This design was run with a modified .lib file in place of the original IHP SG13G2 PDK's. Gate delays, capacitances and power were changed (see the excerpt below), so these are not the results of the original IHP SG13G2. The PDK's .lef, .gds and wire RC files are unchanged.

--- config.mk ---
export PLATFORM = ihp-sg13g2
export DESIGN_NAME = hazard_forward_unit
export DESIGN_NICKNAME = d
export VERILOG_FILES = /design/src/rtl/hazard_forward_unit.sv
export SDC_FILE = /design/constraint.sdc
export NUM_CORES = 1
export LEC_CHECK = 0
export BUFFER_PORTS_ARGS = -buffer_cell sg13g2_buf_2
export CORE_UTILIZATION = 47
export CTS_BUF_LIST = sg13g2_buf_8 sg13g2_buf_16
export DETAILED_ROUTE_END_ITERATION = 12
export HOLD_SLACK_MARGIN = 0.02
export LIB_FILES = /design/modified/sg13g2_stdcell_typ_1p20V_25C.lib
export PLACE_DENSITY = 0.79
export RECOVER_POWER = 100
export SLEW_MARGIN = 30
export SYNTH_ARGS = -nofsm -noshare
export SYNTH_HDL_FRONTEND = slang
export SYNTH_SLANG_ARGS = --single-unit
--- constraint.sdc ---
create_clock -name clk -period 1.5 [get_ports clk]
set_clock_uncertainty 0.15 [all_clocks]
set_input_delay 0.3 -clock clk [delete_from_list [all_inputs] [get_ports clk]]
set_output_delay 0.3 -clock clk [all_outputs]
set_load 0.03 [all_outputs]
--- src/rtl/hazard_forward_unit.sv ---
// Load-use hazard and operand-forwarding control for the integer pipeline.
// Optional stall/flush counters: define HAZARD_UNIT_STATS_EN.
module hazard_forward_unit (
  input  logic        clk,
  input  logic        reset,
  input  logic        id_valid,
  input  logic [4:0]  id_rs1,
  input  logic [4:0]  id_rs2,
  input  logic        id_rs1_used,
  input  logic        id_rs2_used,
  input  logic [4:0]  id_rd,
  input  logic        id_rd_we,
  input  logic        id_is_load,
  input  logic        flush,
  output logic [1:0]  fwd_a_sel,
  output logic [1:0]  fwd_b_sel,
  output logic        ctrl_nop_sel,
  output logic        pc_we,
  output logic        ifid_we,
  output logic [15:0] stall_cnt,
  output logic [15:0] flush_cnt
);

  typedef struct packed {
    logic       v;
    logic [4:0] rd;
    logic       we;
    logic       ld;
  } ent_t;

  ent_t ex_q, mem_q, wb_q, ex_d;

  logic a_ex, a_mem, a_wb;
  logic b_ex, b_mem, b_wb;
  logic stall, eff_stall;
  logic unused_ld;

  function automatic logic hit(
    input ent_t       e,
    input logic [4:0] rs,
    input logic       used
  );
    return used && (rs != 5'd0) && e.v && e.we && (e.rd == rs);
  endfunction

  assign a_ex  = hit(ex_q,  id_rs1, id_rs1_used);
  assign a_mem = hit(mem_q, id_rs1, id_rs1_used);
  assign a_wb  = hit(wb_q,  id_rs1, id_rs1_used);
  assign b_ex  = hit(ex_q,  id_rs2, id_rs2_used);
  assign b_mem = hit(mem_q, id_rs2, id_rs2_used);
  assign b_wb  = hit(wb_q,  id_rs2, id_rs2_used);

  assign stall     = id_valid & ex_q.ld & (a_ex | b_ex);
  assign eff_stall = stall & ~flush;

  assign ctrl_nop_sel = eff_stall | flush | ~id_valid;
  assign pc_we        = ~eff_stall;
  assign ifid_we      = ~eff_stall;

  // Load flag only matters while the producer sits in EX.
  assign unused_ld = mem_q.ld ^ wb_q.ld;

  always_comb begin
    fwd_a_sel = 2'b00;
    fwd_b_sel = 2'b00;
    if (!stall) begin
      if (a_ex)       fwd_a_sel = 2'b01;
      else if (a_mem) fwd_a_sel = 2'b10;
      else if (a_wb)  fwd_a_sel = 2'b11;
      if (b_ex)       fwd_b_sel = 2'b01;
      else if (b_mem) fwd_b_sel = 2'b10;
      else if (b_wb)  fwd_b_sel = 2'b11;
    end
  end

  always_comb begin
    ex_d = '0;
    if (!(eff_stall | flush)) begin
      ex_d.v  = id_valid;
      ex_d.rd = id_rd;
      ex_d.we = id_rd_we;
      ex_d.ld = id_is_load;
    end
  end

  always_ff @(posedge clk or posedge reset) begin
    if (reset) begin
      ex_q  <= '0;
      mem_q <= '0;
      wb_q  <= '0;
    end else begin
      ex_q  <= ex_d;
      mem_q <= ex_q;
      wb_q  <= mem_q;
    end
  end

`ifdef HAZARD_UNIT_STATS_EN
  logic [15:0] stall_q, flush_q;

  always_ff @(posedge clk or posedge reset) begin
    if (reset) begin
      stall_q <= '0;
      flush_q <= '0;
    end else begin
      if (eff_stall && stall_q != 16'hFFFF)
        stall_q <= stall_q + 16'd1;
      if (flush && flush_q != 16'hFFFF)
        flush_q <= flush_q + 16'd1;
    end
  end

  assign stall_cnt = stall_q;
  assign flush_cnt = flush_q;
`else
  assign stall_cnt = 16'd0;
  assign flush_cnt = 16'd0;
`endif

endmodule

--- ihp-sg13g2_excerpts/config.mk ---
# Some lines of ihp-sg13g2/config.mk
# The design's config.mk overrides what is set with ?=.
export DONT_USE_CELLS += \
sg13g2_lgcp_1 \
sg13g2_sighold \
sg13g2_slgcp_1 \
sg13g2_dfrbp_2
export IO_PLACER_V ?= Metal2
export IO_PLACER_H ?= Metal3
export MIN_ROUTING_LAYER    ?= Metal2
export MAX_ROUTING_LAYER    ?= Metal5
--- ihp-sg13g2_excerpts/tech.lef ---
# Some lines of ihp-sg13g2/lef/sg13g2_tech.lef
LAYER Metal2
  TYPE ROUTING ;
  DIRECTION VERTICAL ;
  PITCH 0.48 ;
  WIDTH 0.20 ;
END Metal2
LAYER Metal3
  TYPE ROUTING ;
  DIRECTION HORIZONTAL ;
  PITCH 0.42 ;
  WIDTH 0.20 ;
END Metal3
LAYER Metal4
  TYPE ROUTING ;
  DIRECTION VERTICAL ;
  PITCH 0.48 ;
  WIDTH 0.20 ;
END Metal4
LAYER Metal5
  TYPE ROUTING ;
  DIRECTION HORIZONTAL ;
  PITCH 0.42 ;
  WIDTH 0.20 ;
END Metal5
# Some lines of ihp-sg13g2/lef/sg13g2_stdcell.lef
SITE CoreSite
  CLASS CORE ;
  SIZE 0.48 BY 3.78 ;
END CoreSite
--- ihp-sg13g2_excerpts/setRC.tcl ---
# Some lines of ihp-sg13g2/setRC.tcl
# kohm/um and pF/um, for estimates until the routed wires are extracted.
set_layer_rc -layer Metal2 -resistance 2.53519E-03 -capacitance 1.69121E-04
set_layer_rc -layer Metal3 -resistance 1.54329E-03 -capacitance 1.82832E-04
set_layer_rc -layer Metal4 -resistance 6.31424E-04 -capacitance 1.66454E-04
set_layer_rc -layer Metal5 -resistance 6.84051E-04 -capacitance 8.57431E-05
set_wire_rc -signal -resistance 2.07259E-03 -capacitance 1.73072E-04
set_wire_rc -clock -resistance 2.48603E-03 -capacitance 1.44812E-04
--- ihp-sg13g2_excerpts/modified/cells.lib ---
/* modified .lib: these are not the original PDK's values */
/* Excerpt of the modified library that the flow read. It holds, for a selection of cell families,
   the type with the most total area after synthesis of the first run. Some cells of the worst setup
   path after layout of the first run are included. Delay tables are given for some arcs of that
   path, cut to the rows and columns near its slews and loads. Of an arc's conditions, only those
   that set its delay on the path are kept. The other tables are samples, cut to their first index
   points. Everything else is left out. */
/* /design/modified/sg13g2_stdcell_typ_1p20V_25C.lib (modified) */
library (sg13g2_stdcell_typ_1p20V_25C) {
  delay_model : table_lookup;
  capacitive_load_unit (1,pf);
  leakage_power_unit : "1pW";
  time_unit : "1ns";
  voltage_unit : "1V";
  nom_voltage : 1.2;
  power_lut_template (POWER_7x7ds1) {
    variable_1 : input_transition_time;
    variable_2 : total_output_net_capacitance;
  }
  lu_table_template (TIMING_DELAY_7x7ds1) {
    variable_1 : input_net_transition;
    variable_2 : total_output_net_capacitance;
  }
  power_lut_template (passive_POWER_7x1ds1) {
    variable_1 : input_transition_time;
  }
  cell (sg13g2_a21oi_1) {
    area : 9.072;
    cell_leakage_power : 72.1205;
    pin (Y) {
      direction : "output";
      function : "!((A1*A2)+B1)";
    }
    pin (A1) {
      direction : "input";
      capacitance : 0.00247141;
    }
    pin (A2) {
      direction : "input";
      capacitance : 0.00250058;
    }
    pin (B1) {
      direction : "input";
      capacitance : 0.0023602;
    }
  }
  cell (sg13g2_a21oi_2) {
    area : 14.5152;
    pin (Y) {
      direction : "output";
      function : "!((A1*A2)+B1)";
      timing () {
        related_pin : "B1";
        timing_sense : negative_unate;
        timing_type : combinational;
        when : "(A1 * !A2)";
        cell_fall (TIMING_DELAY_7x7ds1) {
          index_1 ("0.0186, 0.0966, 0.174, 0.3294");
          index_2 ("0.001, 0.0468");
          values ( \
            "0.0172349, 0.0635624", \
            "0.0339377, 0.10319", \
            "0.0428228, 0.132769", \
            "0.0535624, 0.177008" \
          );
        }
      }
    }
    pin (A1) {
      direction : "input";
      capacitance : 0.00476669;
    }
    pin (A2) {
      direction : "input";
      capacitance : 0.00498583;
    }
    pin (B1) {
      direction : "input";
      capacitance : 0.00462489;
    }
  }
  cell (sg13g2_and2_1) {
    area : 9.072;
    cell_leakage_power : 94.9509;
    pin (X) {
      direction : "output";
      function : "(A*B)";
      timing () {
        related_pin : "A";
        timing_sense : positive_unate;
        timing_type : combinational;
        cell_rise (TIMING_DELAY_7x7ds1) {
          index_1 ("0.0186, 0.0966, 0.174");
          index_2 ("0.001, 0.0234");
          values ( \
            "0.0716013, 0.145889", \
            "0.106366, 0.181705", \
            "0.12918, 0.205411" \
          );
        }
      }
    }
    pin (A) {
      direction : "input";
      capacitance : 0.00231373;
    }
    pin (B) {
      direction : "input";
      capacitance : 0.00230787;
    }
  }
  cell (sg13g2_buf_1) {
    area : 7.2576;
    cell_leakage_power : 76.1187;
    pin (X) {
      direction : "output";
      function : "A";
      internal_power () {
        related_pin : "A";
        rise_power (POWER_7x7ds1) {
          index_1 ("0.0186, 0.0966, 0.174");
          index_2 ("0.001, 0.0234, 0.039");
          values ( \
            "0.00525727, 0.00563447, 0.00562478", \
            "0.00500761, 0.00531678, 0.00538744", \
            "0.00504256, 0.00526936, 0.00527729" \
          );
        }
      }
    }
    pin (A) {
      direction : "input";
      capacitance : 0.00187861;
    }
  }
  cell (sg13g2_buf_16) {
    area : 45.36;
    pin (X) {
      direction : "output";
      function : "A";
      timing () {
        related_pin : "A";
        timing_sense : positive_unate;
        timing_type : combinational;
        cell_fall (TIMING_DELAY_7x7ds1) {
          index_1 ("0.0186, 0.0966, 0.174");
          index_2 ("0.001, 0.3744, 0.624");
          values ( \
            "0.0599668, 0.123082, 0.157046", \
            "0.0951491, 0.159494, 0.193374", \
            "0.118509, 0.184793, 0.218788" \
          );
        }
      }
    }
    pin (A) {
      direction : "input";
      capacitance : 0.0141514;
    }
  }
  cell (sg13g2_dfrbpq_1) {
    area : 48.9888;
    cell_leakage_power : 408.413;
    pin (Q) {
      direction : "output";
      function : "IQ";
      timing () {
        related_pin : "CLK";
        timing_sense : non_unate;
        timing_type : rising_edge;
        cell_rise (TIMING_DELAY_7x7ds1) {
          index_1 ("0.0186, 0.0966, 0.174");
          index_2 ("0.001, 0.0234, 0.039");
          values ( \
            "0.107855, 0.152874, 0.182762", \
            "0.133779, 0.179194, 0.209162", \
            "0.151491, 0.196822, 0.226783" \
          );
        }
      }
    }
    pin (CLK) {
      direction : "input";
      capacitance : 0.00216035;
      internal_power () {
        rise_power (passive_POWER_7x1ds1) {
          index_1 ("0.0186, 0.0966, 0.174");
          values ( \
            "0.013919, 0.0134322, 0.0134655" \
          );
        }
      }
    }
    pin (D) {
      direction : "input";
      capacitance : 0.0011073;
    }
    pin (RESET_B) {
      direction : "input";
      capacitance : 0.00396759;
    }
    ff (IQ,IQN) {
      clear : "RESET_B'";
      clocked_on : "CLK";
      next_state : "D";
    }
  }
  cell (sg13g2_inv_1) {
    area : 5.4432;
    cell_leakage_power : 56.7029;
    pin (Y) {
      direction : "output";
      function : "!(A)";
      timing () {
        related_pin : "A";
        timing_sense : negative_unate;
        timing_type : combinational;
        cell_rise (TIMING_DELAY_7x7ds1) {
          index_1 ("0.0186, 0.0966");
          index_2 ("0.001, 0.0234");
          values ( \
            "0.0205647, 0.0848969", \
            "0.0398334, 0.127379" \
          );
        }
      }
    }
    pin (A) {
      direction : "input";
      capacitance : 0.00220794;
    }
  }
  cell (sg13g2_nand4_1) {
    area : 10.8864;
    cell_leakage_power : 42.123;
    pin (Y) {
      direction : "output";
      function : "!(A*B*C*D)";
      timing () {
        related_pin : "D";
        timing_sense : negative_unate;
        timing_type : combinational;
        cell_fall (TIMING_DELAY_7x7ds1) {
          index_1 ("0.0966, 0.174, 0.3294");
          index_2 ("0.001, 0.0234");
          values ( \
            "0.132729, 0.353782", \
            "0.15433, 0.382392", \
            "0.186038, 0.431898" \
          );
        }
      }
    }
    pin (A) {
      direction : "input";
      capacitance : 0.00206714;
    }
    pin (B) {
      direction : "input";
      capacitance : 0.00216744;
    }
    pin (C) {
      direction : "input";
      capacitance : 0.00218093;
    }
    pin (D) {
      direction : "input";
      capacitance : 0.00215952;
    }
  }
  cell (sg13g2_nor4_1) {
    area : 10.8864;
    cell_leakage_power : 46.888;
    pin (Y) {
      direction : "output";
      function : "!(A+B+C+D)";
    }
    pin (A) {
      direction : "input";
      capacitance : 0.0025686;
    }
    pin (B) {
      direction : "input";
      capacitance : 0.00258258;
    }
    pin (C) {
      direction : "input";
      capacitance : 0.0025562;
    }
    pin (D) {
      direction : "input";
      capacitance : 0.00243603;
    }
  }
  cell (sg13g2_nor4_2) {
    area : 21.7728;
    pin (Y) {
      direction : "output";
      function : "!(A+B+C+D)";
      timing () {
        related_pin : "D";
        timing_sense : negative_unate;
        timing_type : combinational;
        cell_rise (TIMING_DELAY_7x7ds1) {
          index_1 ("0.0966, 0.174");
          index_2 ("0.001, 0.0468");
          values ( \
            "0.0874026, 0.369186", \
            "0.105454, 0.396764" \
          );
        }
      }
    }
    pin (A) {
      direction : "input";
      capacitance : 0.00495264;
    }
    pin (B) {
      direction : "input";
      capacitance : 0.00491676;
    }
    pin (C) {
      direction : "input";
      capacitance : 0.00487797;
    }
    pin (D) {
      direction : "input";
      capacitance : 0.00475921;
    }
  }
  cell (sg13g2_o21ai_1) {
    area : 9.072;
    cell_leakage_power : 86.1152;
    pin (Y) {
      direction : "output";
      function : "!((A1+A2)*B1)";
      timing () {
        related_pin : "A1";
        timing_sense : negative_unate;
        timing_type : combinational;
        cell_rise (TIMING_DELAY_7x7ds1) {
          index_1 ("0.0186, 0.0966");
          index_2 ("0.001, 0.0234, 0.039");
          values ( \
            "0.0507995, 0.169957, 0.251548", \
            "0.0724647, 0.194584, 0.276391" \
          );
        }
      }
    }
    pin (A1) {
      direction : "input";
      capacitance : 0.00330412;
    }
    pin (A2) {
      direction : "input";
      capacitance : 0.00327379;
    }
    pin (B1) {
      direction : "input";
      capacitance : 0.00314544;
    }
  }
  cell (sg13g2_tielo) {
    area : 7.2576;
    cell_leakage_power : 34.7088;
    pin (L_LO) {
      direction : "output";
      function : "0";
    }
  }
  cell (sg13g2_xor2_1) {
    area : 14.5152;
    cell_leakage_power : 144.157;
    pin (X) {
      direction : "output";
      function : "(A^B)";
      timing () {
        related_pin : "A";
        timing_sense : positive_unate;
        timing_type : combinational;
        when : "!B";
        cell_fall (TIMING_DELAY_7x7ds1) {
          index_1 ("0.0186, 0.0966");
          index_2 ("0.001, 0.0234, 0.039");
          values ( \
            "0.115707, 0.196931, 0.243677", \
            "0.153888, 0.23645, 0.283429" \
          );
        }
      }
      internal_power () {
        related_pin : "B";
        rise_power (POWER_7x7ds1) {
          index_1 ("0.0186, 0.0966");
          index_2 ("0.001, 0.0234");
          values ( \
            "0.00630832, 0.00593661", \
            "0.00568967, 0.00564039" \
          );
        }
      }
    }
    pin (A) {
      direction : "input";
      capacitance : 0.00396424;
    }
    pin (B) {
      direction : "input";
      capacitance : 0.00354357;
    }
  }
}
The following results are with the modified .lib, not the original.
# --- After elaboration in Yosys (flattened, before gate mapping) ---
# Cells that the tools add are included.
op_classes:
  n_eq_ne: 6
  bitwise_logic: 9
  mux: 9
  n_reduce_logical: 22
ops:
  columns: ["op", "count"]
  rows:
  - ["$eq 5x5->1", 6]
  - ["$logic_and 1x1->1", 20]
  - ["$mux 2", 8]
  - ["$reduce_bool 5->1", 2]
  - ["$mux 8", 1]
  - ["$and 1x1->1", 3]
  - ["$not 1->1", 3]
  - ["$or 1x1->1", 3]
totals:
  out_inout_bits: 39
  ff_bits: 22
  input_bits: 23

# --- Logic depth before layout (Yosys ltp) ---
# Gate-level depths: netlist of the first run.
logic_depth:
  depth_word: 10
  mapped_depth: 7

# --- Least setup slack after synthesis of the first run ---
# OpenSTA, ideal clock, no wires.
synth_path:
  path_kind: "in2out"
  startpoint: "in id_rs1[3]"
  endpoint: "out pc_we"
  required_time_ps: 1050
  arrival_time_ps: 1462
  path_slack_ps: -412
  cell_stages: 7
  n_path_buf: 2
  cell_sequence: "xor2_1 nor4_2 nand4_1 buf_4 nand2_2 nand4_1 buf_1"
synth_via:
  elab_chain_cells: 9
synth_lines:
  columns: ["element", "line_no", "source"]
  rows:
  - ["from (decl)", "7", "input logic [4:0] id_rs1,"]
  - ["$reduce_bool 5->1", "43", "return used && (rs != 5'd0) && e.v && e.we && (e.rd == rs);"]
  - ["$logic_and 1x1->1 (3 in series)", "43", null]
  - ["$logic_and 1x1->1 *", "43", null]
  - ["$or 1x1->1 *", "53", "assign stall = id_valid & ex_q.ld & (a_ex | b_ex);"]
  - ["$and 1x1->1 *", "53", null]
  - ["$and 1x1->1 *", "54", "assign eff_stall = stall & ~flush;"]
  - ["$not 1->1 *", null, null]
  - ["to (decl)", "18", "output logic pc_we,"]
# Every way passes the cells marked *; elsewhere a longest branch is shown, timed or not.

# --- Worst setup path after layout of the first run ---
layout_path:
  startpoint: "in id_rs2[2]"
  endpoint: "out fwd_a_sel[1]"
layout_via:
  elab_chain_cells: 8
layout_lines:
  columns: ["element", "line_no", "source"]
  rows:
  - ["from (decl)", "8", "input logic [4:0] id_rs2,"]
  - ["$reduce_bool 5->1", "43", null]
  - ["$logic_and 1x1->1 (3 in series)", "43", null]
  - ["$logic_and 1x1->1 *", "43", null]
  - ["$or 1x1->1 *", "53", null]
  - ["$and 1x1->1 *", "53", null]
  - ["$mux 2 *", "66", "if (!stall) begin"]
  - ["to (decl)", "15", "output logic [1:0] fwd_a_sel,"]
# Marks and branches as above.

# --- Cells and area after synthesis of the first run, for the excerpt's cell types ---
synth_cells_by_type:
  columns: ["lib_cell", "count", "total_area_um2"]
  rows:
  - ["dfrbpq_1", 22, 1077.8]
  - ["xor2_1", 24, 348.4]
  - ["buf_1", 33, 239.5]
  - ["nand4_1", 7, 76.2]
  - ["nor4_1", 7, 76.2]
  - ["inv_1", 13, 70.8]
  - ["a21oi_1", 7, 63.5]
  - ["and2_1", 3, 27.2]
  - ["nor4_2", 1, 21.8]
  - ["o21ai_1", 2, 18.1]
  - ["a21oi_2", 1, 14.5]
  - ["tielo", 1, 7.3]
  - ["other types (7)", 21, 235.9]
  - ["total", 142, 2277.1]

# --- Slew, load and delay along the final worst setup path of the first run ---
# Loads are pin plus wire capacitance. Wire resistance can move a delay away from a plain table lookup.
layout_path_start:
  path_kind: "in2out"
  input_arrival_ns: 0.3000
layout_path_arcs:
  columns: ["lib_cell", "pins", "edge_in_out", "input_wire_delay_ns", "input_slew_ns", "load_cap_pF", "cell_delay_ns", "out_arrival_ns"]
  rows:
  - ["buf_16", "A->X", "fall->fall", 0.0002, 0.0004, 0.0224, 0.0553, 0.3555]
  - ["buf_8", "A->X", "fall->fall", 0.0004, 0.0185, 0.0103, 0.0630, 0.4188]
  - ["xor2_1", "A->X", "fall->fall", 0.0002, 0.0185, 0.0111, 0.1522, 0.5713]
  - ["nor4_2", "D->Y", "fall->rise", 0.0002, 0.1110, 0.0060, 0.1214, 0.6929]
  - ["nand4_1", "D->Y", "rise->fall", 0.0001, 0.1206, 0.0099, 0.2280, 0.9210]
  - ["buf_2", "A->X", "fall->fall", 0.0001, 0.1767, 0.0220, 0.1438, 1.0648]
  - ["o21ai_1", "A1->Y", "fall->rise", 0.0002, 0.0472, 0.0091, 0.1024, 1.1674]
  - ["a21oi_2", "B1->Y", "rise->fall", 0.0002, 0.1008, 0.0097, 0.0477, 1.2153]
  - ["buf_8", "A->X", "fall->fall", 0.0001, 0.0453, 0.0375, 0.0839, 1.2994]
layout_path_end:
  arrival_time_ns: 1.3002
  required_time_ns: 1.0500
  path_slack_ns: -0.2502

The following results are with the modified .lib, not the original.
==> results.md, run 1 <==
- Status: complete, but fails checks
- Violated checks: setup timing
- Tap cells: 0
- Pre-antenna DRT Iters: 4
- Hold path depth: 1
- Reg-to-Reg End: ex_q[1]
- Top-area cell type share of the netlist area: 0.473
- DR vias: 1066
- Initial antenna violation count: 0
- Hold slack: 0.0528 ns
- Max FO, Critical Path: 4
- Routed vias/inst: 4.96
- Grt ovf: 0
- Diodes inserted: 0
- CP Launch Point: id_rs2[2]
- Die X: 105 um
- CTS root buf: buf_8
- Crit path arrival time: 1.30 ns
- Setup CP Type: in -> out
- Post-synth cell types: 19
- Dpl hpwl: 3.83 mm
- Post-Place Cells: 189
- Crit path time final: 1.75 ns
- CTS tree: done
- Ys Warns: 1
- RSZ-0062 raised after global routing: true
- Drc violations: 0
- CTS Buf Count: 5
- Placer Congestion: 0.545
- Final #Nets: 238
- Clock Sinks: 22
- First-pass GRT wire length: 7.82 mm
- Max incr delay on CP: 0.23 ns
- Initial Utilization: 0.484
- Register area share after synthesis: 0.473
- Reg-to-Reg Start: ex_q[3]
- Most common cell in the netlist: buf_1
- Post-Syn Area: 2280 um^2
- Finished Layout Cells: 215
- Total negative slack: -1.69 ns
- Routed WL: 5.32 mm
- Synth area leaders: dfrbpq_1 47%, xor2_1 15%, buf_1 11%
- Metal3 Use GR: 0.0949
- Std cell rows: 18
- CP max-delay cell: nand4_1
- Layout cell share with drive strength beyond 1: 0.237
- Mapped Cells: 142
- Setup WS pre-CTS: -0.202 ns
- Max Root-Sink Buffers: 2
- Fmax: 571 MHz
- Tcrit/Tclk final: 1.17
- Slew of the pin with the lowest slew margin: 0.190 ns
- Gr busiest metal: Metal2
- Setup Viol. Count Final: 7
- Slew headroom: 0.924
- WL Metal4: 176 um
- Count of final hold-check violations: 0
- Power Density: 478 nW/um^2
- Final setup margin: -0.250 ns
- GRT Total Usage: 0.0684
- Largest net degree at the start of global routing: 9
- Synth Register Bits: 22
- GR Layer Usage Metal4: 0.000903
- H-tree depth: 2
- Hold Path Class: reg -> reg
- Die Span Y: 105 um
- Metal2 wire length: 3.05 mm
- Drt wl/cell: 24.7 um
- Max-fanout violation count: 0
- Post-synth top cells: 33 x buf_1, 24 x xor2_1, 22 x dfrbpq_1, 13 x inv_1
- Top_reg_cell synth: dfrbpq_1
- Vias in the first global route: 1115
- Avg Cell Area, Syn: 16.0 um^2
- CP Launch Type: input port
- R2R cell count: 7
- Pleak: 74.2 nW
- Max cap viols: 0
- Iteration-0 DRC Markers: 92
- Ports: 62
- Slew Viols, Final: 0
- Post-route ant nets: 0
- Core area: 4700 um^2
- Die footprint: 10900 um^2
- Area Overhead vs Synth: 46.9%
- R2r setup slk: 0.19 ns
- Clock transition at path regs: 0.02 ns
- Crit path cell chain: buf_16 > buf_8 > xor2_1 > nor4_2 > nand4_1 > buf_2 > o21ai_1 > a21oi_2 > buf_8
- Most frequent CP cell: buf_8
- Post-synth top area cell: dfrbpq_1
- Number of port buffers: 29
- Crit. End Element: output pin
- Max IR drop VDD: 5.69 mV
- Metal2 Use GR: 0.190
- CP required: 1.05 ns
- Later-pin clock latency in the skew report: 0.13 ns
- CP Capture Point: fwd_a_sel[1]
- Metal3 wire len: 2.09 mm
## critical path: cells and delay by family
family	cells	cell delay, ns
buf+inv	4	0.34
xor+xnor	1	0.15
simple gates	2	0.35
compound gates	2	0.15
## power breakdown
part	switching, mW	internal [mW]
clock network	0.125	0.231
registers	0.0117	1.04
logic	0.106	0.0898
total	0.243	1.36
## routing by layer
layer,vias to the layer above,part of all wire
Metal1,566,-
Metal2,470,0.57
Metal3,30,0.39
Metal4,0,0.033
Metal5,-,0
## cells by family (layout without fill, tap and decap cells)
group / Yosys count / after routing / share of synthesized area
compound gates: 11 / 11 / 0.0478
xor+xnor: 30 / 30 / 0.191
buf+inv: 48 / 90 / 0.149
flops: 22 / 22 / 0.473
other cells: 1 / 32 / 0.00319
simple gates: 30 / 30 / 0.135
## final cells by class
class,count,area (um^2)
fillers,207,1360
inverters,13,70.8
repair buffers,70,922
multi-input cells,71,913
tie cells,32,232
flip-flops and latches,22,1080
clock buffers,5,118
clock inverters,2,10.9
## repair_timing
| item | CTS | global route |
|---|---|---|
| gates cloned | 0 | 0 |
| resized for setup | 17 | 13 |
| setup buffers | 4 | 1 |
| setup endpoints to repair | 7 | 14 |
| hold buffers | 14 | 0 |
| hold endpoints to repair | 14 | 0 |
| pin swaps | 8 | 8 |
## worst min-delay path by stage
stage	from	to	slack (ns)
finish	ex_q[0]	ex_q[7]	0.05
global route	ex_q[0]	ex_q[7]	0.06
CTS	ex_q[0]	ex_q[7]	0.05
detailed placement	mem_q[7]	wb_q[7]	-0.02
global placement	mem_q[7]	wb_q[7]	-0.02
floorplan	ex_q[1]	mem_q[1]	-0.02
## sequential cells by signal (all words and copies together) (netlist names)
register  cells
ex_q          8
mem_q         7
wb_q          7
## layout by cell type, fill, tap and decap left out, drive strengths merged
master	n
dfrbpq	22
buf	61
tielo	32
dlygate4sd3	14
nor3	7
xor2	24
xnor2	6
nand2b	2
a21oi	8
and2	3
nand4	7
a21o	1
inv	15
nor4	8
nand2	3
o21ai	2
## through the flow
step	instance area, um^2	utilization	power, mW
floorplan	2500	-	1.16
global placement	2660	0.566	1.19
detailed placement	2660	0.566	1.20
CTS	3210	0.682	1.58
global route	3340	0.711	1.65
finish	3340	0.711	1.60
Note: power is estimated with default switching activity, not from simulation.
==> inputs of run 2 (changes only) <==
--- a/config.mk
+++ b/config.mk
@@ -5,6 +5,7 @@
 export SDC_FILE = /design/constraint.sdc
 export NUM_CORES = 1
 export LEC_CHECK = 0
+export ABC_CLOCK_PERIOD_IN_PS = 1500
 export BUFFER_PORTS_ARGS = -buffer_cell sg13g2_buf_2
 export CORE_UTILIZATION = 47
 export CTS_BUF_LIST = sg13g2_buf_8 sg13g2_buf_16
@@ -13,6 +14,7 @@
 export LIB_FILES = /design/modified/sg13g2_stdcell_typ_1p20V_25C.lib
 export PLACE_DENSITY = 0.79
 export RECOVER_POWER = 100
+export SETUP_SLACK_MARGIN = 0.15
 export SLEW_MARGIN = 30
 export SYNTH_ARGS = -nofsm -noshare
 export SYNTH_HDL_FRONTEND = slang
The following results are with the modified .lib, not the original.
==> results.md, run 2 (synthesis gave the netlist of run 1 again) <==
- Setup CP Type: in -> out (unchanged)
- DR vias: 1127 (was 1066)
- Metal3 wire len: 1.99 mm (was 2.09 mm)
- Gr busiest metal: Metal2 (unchanged)
- R2R cell count: 8 (was 7)
- Slew headroom: 0.927 (was 0.924)
- Max reg flops: 8 (unchanged)
- Total power: 1.62 mW (was 1.60 mW)
- Die X: 105 um (unchanged)
- Clock Sinks: 22 (unchanged)
- Setup WS pre-CTS: -0.276 ns (was -0.202 ns)
- Die Span Y: 105 um (unchanged)
- Cell Area, Placed: 2680 um^2 (was 2660 um^2)
- GR Layer Usage Metal4: 0.00271 (was 0.000903)
- Commonest non-fill, non-tap cells in the layout: 32 x tielo, 24 x xor2_1, 23 x buf_1 (was 32 x tielo, 24 x xor2_1, 24 x buf_2)
- Initial Utilization: 0.484 (unchanged)
- Metal3 Use GR: 0.0916 (was 0.0949)
- Finished Layout Cells: 219 (was 215)
- Die footprint: 10900 um^2 (unchanged)
- Diodes inserted: 0 (unchanged)
- Metal2 Use GR: 0.213 (was 0.190)
- H-tree depth: 2 (unchanged)
- Largest net degree at the start of global routing: 9 (unchanged)
- Crit. End Element: output pin (unchanged)
- Setup Viol. Count Final: 7 (unchanged)
- Slew Viols, Final: 0 (unchanged)
- Power Density: 459 nW/um^2 (was 478 nW/um^2)
- Number of port buffers: 29 (unchanged)
- Placer Congestion: 0.554 (was 0.545)
- Most common cell after layout, fill and taps aside: tielo (unchanged)
- Later-pin clock latency in the skew report: 0.13 ns (about the same)
- Crit path arrival time: 1.28 ns (was 1.30 ns)
- Std cell rows: 18 (unchanged)
- Final setup margin: -0.228 ns (was -0.250 ns)
- Metal2 wire length: 3.39 mm (was 3.05 mm)
- Iteration-0 DRC Markers: 69 (was 92)
- Area Overhead vs Synth: 54.8% (was 46.9%)
- Largest registers: ex_q: 8 flops, mem_q: 7 flops, wb_q: 7 flops (unchanged)
- Status: complete, but fails checks (unchanged)
- Layout Utilization: 0.750 (was 0.711)
- First-pass GRT wire length: 8.28 mm (was 7.82 mm)
- Violated checks: setup timing (unchanged)
- Layout cell share with drive strength beyond 1: 0.260 (was 0.237)
- Final instance area: 3530 um^2 (was 3340 um^2)
- Pleak: 72.7 nW (was 74.2 nW)
- Max Root-Sink Buffers: 2 (unchanged)
- Max cap viols: 0 (unchanged)
- Routed vias/inst: 5.15 (was 4.96)
- Filler cell count: 179 (was 207)
- Dpl hpwl: 3.97 mm (was 3.83 mm)
- Ports: 62 (unchanged)
- Hold path depth: 1 (unchanged)
- Final #Nets: 242 (was 238)
- Grt ovf: 0 (unchanged)
- Crit path time final: 1.73 ns (was 1.75 ns)
- Tap cells: 0 (unchanged)
- Drt wl/cell: 25.9 um (was 24.7 um)
- Max-fanout violation count: 0 (unchanged)
- CTS Buf Count: 5 (unchanged)
- Clock transition at path regs: 0.02 ns (about the same)
- Largest reg by FF count: ex_q (unchanged)
- Drc violations: 0 (unchanged)
- Post-route ant nets: 0 (unchanged)
- Slew of the pin with the lowest slew margin: 0.182 ns (was 0.190 ns)
- CTS tree: done (unchanged)
- Fmax: 579 MHz (was 571 MHz)
- Initial antenna violation count: 0 (unchanged)
- GRT Total Usage: 0.0727 (was 0.0684)
- Routed WL: 5.68 mm (was 5.32 mm)
- Core area: 4700 um^2 (unchanged)
- Pre-antenna DRT Iters: 4 (unchanged)
- Count of final hold-check violations: 0 (unchanged)
- Vias in the first global route: 1134 (was 1115)
- Hold Path Class: reg -> reg (unchanged)
- CP Launch Type: input port (unchanged)
- CTS root buf: buf_8 (unchanged)
- Max FO, Critical Path: 2 (was 4)
- WL Metal4: 307 um (was 176 um)
- Post-Place Cells: 190 (was 189)
- CP required: 1.05 ns (about the same)
- Tcrit/Tclk final: 1.15 (was 1.17)
- Max IR drop VDD: 3.80 mV (was 5.69 mV)
- RSZ-0062 raised after global routing: true (unchanged)
run 2: routing by layer:
| layer | up-vias | share of wire |
|---|---|---|
| Metal4 | 0 | 0.054 |
| Metal3 | 49 | 0.35 |
| Metal5 | - | 0 |
| Metal1 | 574 | - |
| Metal2 | 504 | 0.60 |
run 2: worst max-delay path, cell delays in order:
cell,delay [ns]
buf_8,0.06
xor2_1,0.14
nor4_2,0.16
nand4_1,0.19
nand2_2,0.09
nand4_1,0.18
buf_2,0.17
run 2: metrics by stage:
step / TNS, ns / hold WS (ns)
floorplan: -0.545 / -0.0203
global route: -1.76 / 0.0887
finish: -1.43 / 0.0567
global placement: -1.10 / -0.0194
detailed placement: -1.52 / -0.0181
CTS: -1.24 / 0.0548
run 2: worst paths after layout:
check / startpoint / end / slack, ns
worst max-delay path: id_rs2[1] / ifid_we / -0.23
worst min-delay path: ex_q[0] / ex_q[7] / 0.06
min in group asynchronous: reset / ex_q[5] / 0.23
worst max register to register: ex_q[2] / ex_q[2] / 0.15
worst min register to register: ex_q[0] / ex_q[7] / 0.06
max in group asynchronous: reset / mem_q[4] / 0.75
run 2: where the power goes:
group          switching [mW]  internal [mW]  total (mW)
combinational           0.111          0.100       0.211
sequential             0.0129           1.04        1.05
clock                   0.125          0.231       0.356
run 2: timing repair:
item                       CTS  global route
hold buffers                14             0
hold endpoints to repair    14             0
pin swaps                   18            16
setup endpoints to repair   14            15
setup buffers                6             2
gates resized for setup     21            25
cloned                       0             0
run 2: layout make-up:
cell class	count	area [um^2]	share of cell area
timing repair buffer	74	1070	0.302
multi-input combinational	71	951	0.270
inverter	13	70.8	0.0201
tie	32	232	0.0659
clock buffer	5	118	0.0335
clock inverter	2	10.9	0.00309
sequential	22	1080	0.306
==> inputs of run 3 (changes only) <==
==> constraint.sdc (replaced) <==
create_clock -name clk -period 1.5 [get_ports clk]
set_clock_uncertainty 0.15 [all_clocks]
set_input_delay 0.3 -clock clk [delete_from_list [all_inputs] [get_ports clk]]
set_output_delay 0.3 -clock clk [all_outputs]
set_load 0.05 [all_outputs]
The following results are with the modified .lib, not the original.
==> results.md, run 3 (synthesis gave the netlist of run 1 again) <==
- Status: complete, but fails checks (unchanged)
- Violated checks: setup timing (unchanged)
- Hold path depth: 1 (unchanged)
- Core area: 4700 um^2 (unchanged)
- CTS Buf Count: 5 (unchanged)
- Slew of the pin with the lowest slew margin: 0.173 ns (was 0.182 ns)
- H-tree depth: 2 (unchanged)
- Drt wl/cell: 28.2 um (was 25.9 um)
- HP Start: ex_q[0] (unchanged)
- Post-Place Cells: 192 (was 190)
- Initial Utilization: 0.484 (unchanged)
- Max reg flops: 8 (unchanged)
- Routed WL: 6.61 mm (was 5.68 mm)
- Crit. End Element: output pin (unchanged)
- R2R cell count: 15 (was 8)
- Layout Utilization: 0.811 (was 0.750)
- Dpl hpwl: 4.07 mm (was 3.97 mm)
- Crit path time final: 1.75 ns (was 1.73 ns)
- Max Root-Sink Buffers: 2 (unchanged)
- Max-fanout violation count: 0 (unchanged)
- Max IR drop VDD: 5.93 mV (was 3.80 mV)
- Grt ovf: 0 (unchanged)
- Commonest non-fill, non-tap cells in the layout: 33 x buf_1, 32 x tielo, 24 x xor2_1 (was 32 x tielo, 24 x xor2_1, 23 x buf_1)
- RSZ-0062 raised after global routing: true (unchanged)
- Fmax: 572 MHz (was 579 MHz)
- Tcrit/Tclk final: 1.17 (was 1.15)
- Power Density: 439 nW/um^2 (was 459 nW/um^2)
- Diodes inserted: 0 (unchanged)
- Crit path cell chain: buf_16 > xor2_1 > nor4_2 > nand4_1 > buf_2 > nand2_2 > nand4_1 > buf_2 > buf_8 (was buf_8 > xor2_1 > nor4_2 > nand4_1 > nand2_2 > nand4_1 > buf_2)
- CTS root buf: buf_8 (unchanged)
- CP Launch Type: input port (unchanged)
- CP required: 1.05 ns (about the same)
- Slew Viols, Final: 0 (unchanged)
- Die X: 105 um (unchanged)
- Min-Delay Endpoint: ex_q[7] (unchanged)
- Finished Layout Cells: 234 (was 219)
- CP max-delay cell: nor4_2 (was nand4_1)
- Clock transition at path regs: 0.02 ns (about the same)
- Slew headroom: 0.931 (was 0.927)
- CTS tree: done (unchanged)
- Std cell rows: 18 (unchanged)
- Ports: 62 (unchanged)
- Die footprint: 10900 um^2 (unchanged)
- Placer Congestion: 0.544 (was 0.554)
- Max incr delay on CP: 0.15 ns (was 0.19 ns)
- DR vias: 1255 (was 1127)
- Pleak: 64.9 nW (was 72.7 nW)
- Setup Viol. Count Final: 8 (was 7)
- Area of the multi-input gates: 1010 um^2 (was 951 um^2)
- Most common cell after layout, fill and taps aside: buf_1 (was tielo)
- Drc violations: 0 (unchanged)
- Filler cell count: 167 (was 179)
- Setup CP Type: in -> out (unchanged)
- Register area: 1080 um^2 (unchanged)
- Crit path arrival time: 1.30 ns (was 1.28 ns)
- Later-pin clock latency in the skew report: 0.13 ns (about the same)
- Clock Sinks: 22 (unchanged)
- Largest net degree at the start of global routing: 9 (unchanged)
- R2r setup slk: -0.07 ns (was 0.15 ns)
- Largest reg by FF count: ex_q (unchanged)
- Count of final hold-check violations: 0 (unchanged)
- Final setup margin: -0.248 ns (was -0.228 ns)
- Reg-to-Reg End: ex_q[7] (was ex_q[2])
- Total negative slack: -1.68 ns (was -1.43 ns)
- Post-route ant nets: 0 (unchanged)
- Worst Path Buf+Inv: 4 (was 2)
- Cell Area, Placed: 2690 um^2 (was 2680 um^2)
- Die Span Y: 105 um (unchanged)
- Hold slack: 0.0693 ns (was 0.0567 ns)
- Max FO, Critical Path: 3 (was 2)
- Largest registers: ex_q: 8 flops, mem_q: 7 flops, wb_q: 7 flops (unchanged)
- Max cap viols: 0 (unchanged)
- Area Overhead vs Synth: 67.5% (was 54.8%)
- Tap cells: 0 (unchanged)
- Hold Path Class: reg -> reg (unchanged)
- Pre-antenna DRT Iters: 4 (unchanged)
- Final #Nets: 257 (was 242)
- GRT Total Usage: 0.0805 (was 0.0727)
- Routed vias/inst: 5.36 (was 5.15)
- Initial antenna violation count: 0 (unchanged)
- Reg-to-Reg Start: ex_q[5] (was ex_q[2])
- First-pass GRT wire length: 8.96 mm (was 8.28 mm)
- Vias in the first global route: 1200 (was 1134)
- Layout cell share with drive strength beyond 1: 0.308 (was 0.260)
- Crit-path leading delay family: simple AND/OR/NAND/NOR gates (unchanged)
- Final instance area: 3810 um^2 (was 3530 um^2)
- Number of port buffers: 29 (unchanged)
- Iteration-0 DRC Markers: 125 (was 69)
run 3: cell count changes in the layout (fill, tap and decap cells not counted):
cell           before  now
buf_16              4    7
nor3_1              7    0
buf_8              18   19
nor3_2              0    7
dlygate4sd3_1      14   12
nor4_1              1    0
buf_1              23   33
nor4_2              7    8
buf_2              20   23
run 3: how the worst max path moves through the flow:
stage	slack (ns)	start	cells past startpoint	end
3_5_place_dp	-0.34	id_rs2[3]	8	fwd_b_sel[0]
3_3_place_gp	-0.29	id_rs2[3]	8	fwd_b_sel[0]
4_1_cts	-0.22	id_rs2[2]	9	pc_we
6_report	-0.25	id_rs2[3]	9	ifid_we
2_1_floorplan	-0.59	id_rs2[1]	7	pc_we
5_1_grt	-0.35	id_rs2[3]	9	pc_we
run 3: per-stage QoR:
| stage | total power [mW] | setup slack (ns) |
|---|---|---|
| 4_1_cts | 1.63 | -0.219 |
| 6_report | 1.68 | -0.248 |
| 5_1_grt | 1.72 | -0.353 |
| 3_3_place_gp | 1.22 | -0.294 |
| 2_1_floorplan | 1.19 | -0.592 |
| 3_5_place_dp | 1.23 | -0.336 |
run 3: routing by layer:
layer / share of wire / vias up / wire length (um) / global-route usage
Metal2: 0.55 / 573 / 3630 / 0.244
Metal1: - / 601 / - / -
Metal3: 0.35 / 81 / 2300 / 0.0953
Metal5: 0 / - / 0 / 0
Metal4: 0.10 / 0 / 676 / 0.00406
run 3: final cells by class:
class / count / area share
Sequential cell: 22 / 0.283
Multi-Input combinational cell: 71 / 0.265
Inverter: 13 / 0.0186
Tie cell: 32 / 0.0609
Timing Repair Buffer: 89 / 0.339
Clock buffer: 5 / 0.0309
Clock inverter: 2 / 0.00285
run 3: timing repair:
item / CTS / global route
hold buffers: 11 / 1
setup buffers: 15 / 8
pin swaps: 22 / 16
resized for setup: 37 / 32
setup endpoints to repair: 14 / 15
hold endpoints to repair: 12 / 1
run 3: where the power goes:
part	switching, mW	internal (mW)	total (mW)
logic	0.151	0.108	0.259
clock network	0.136	0.231	0.367
registers	0.0130	1.04	1.05
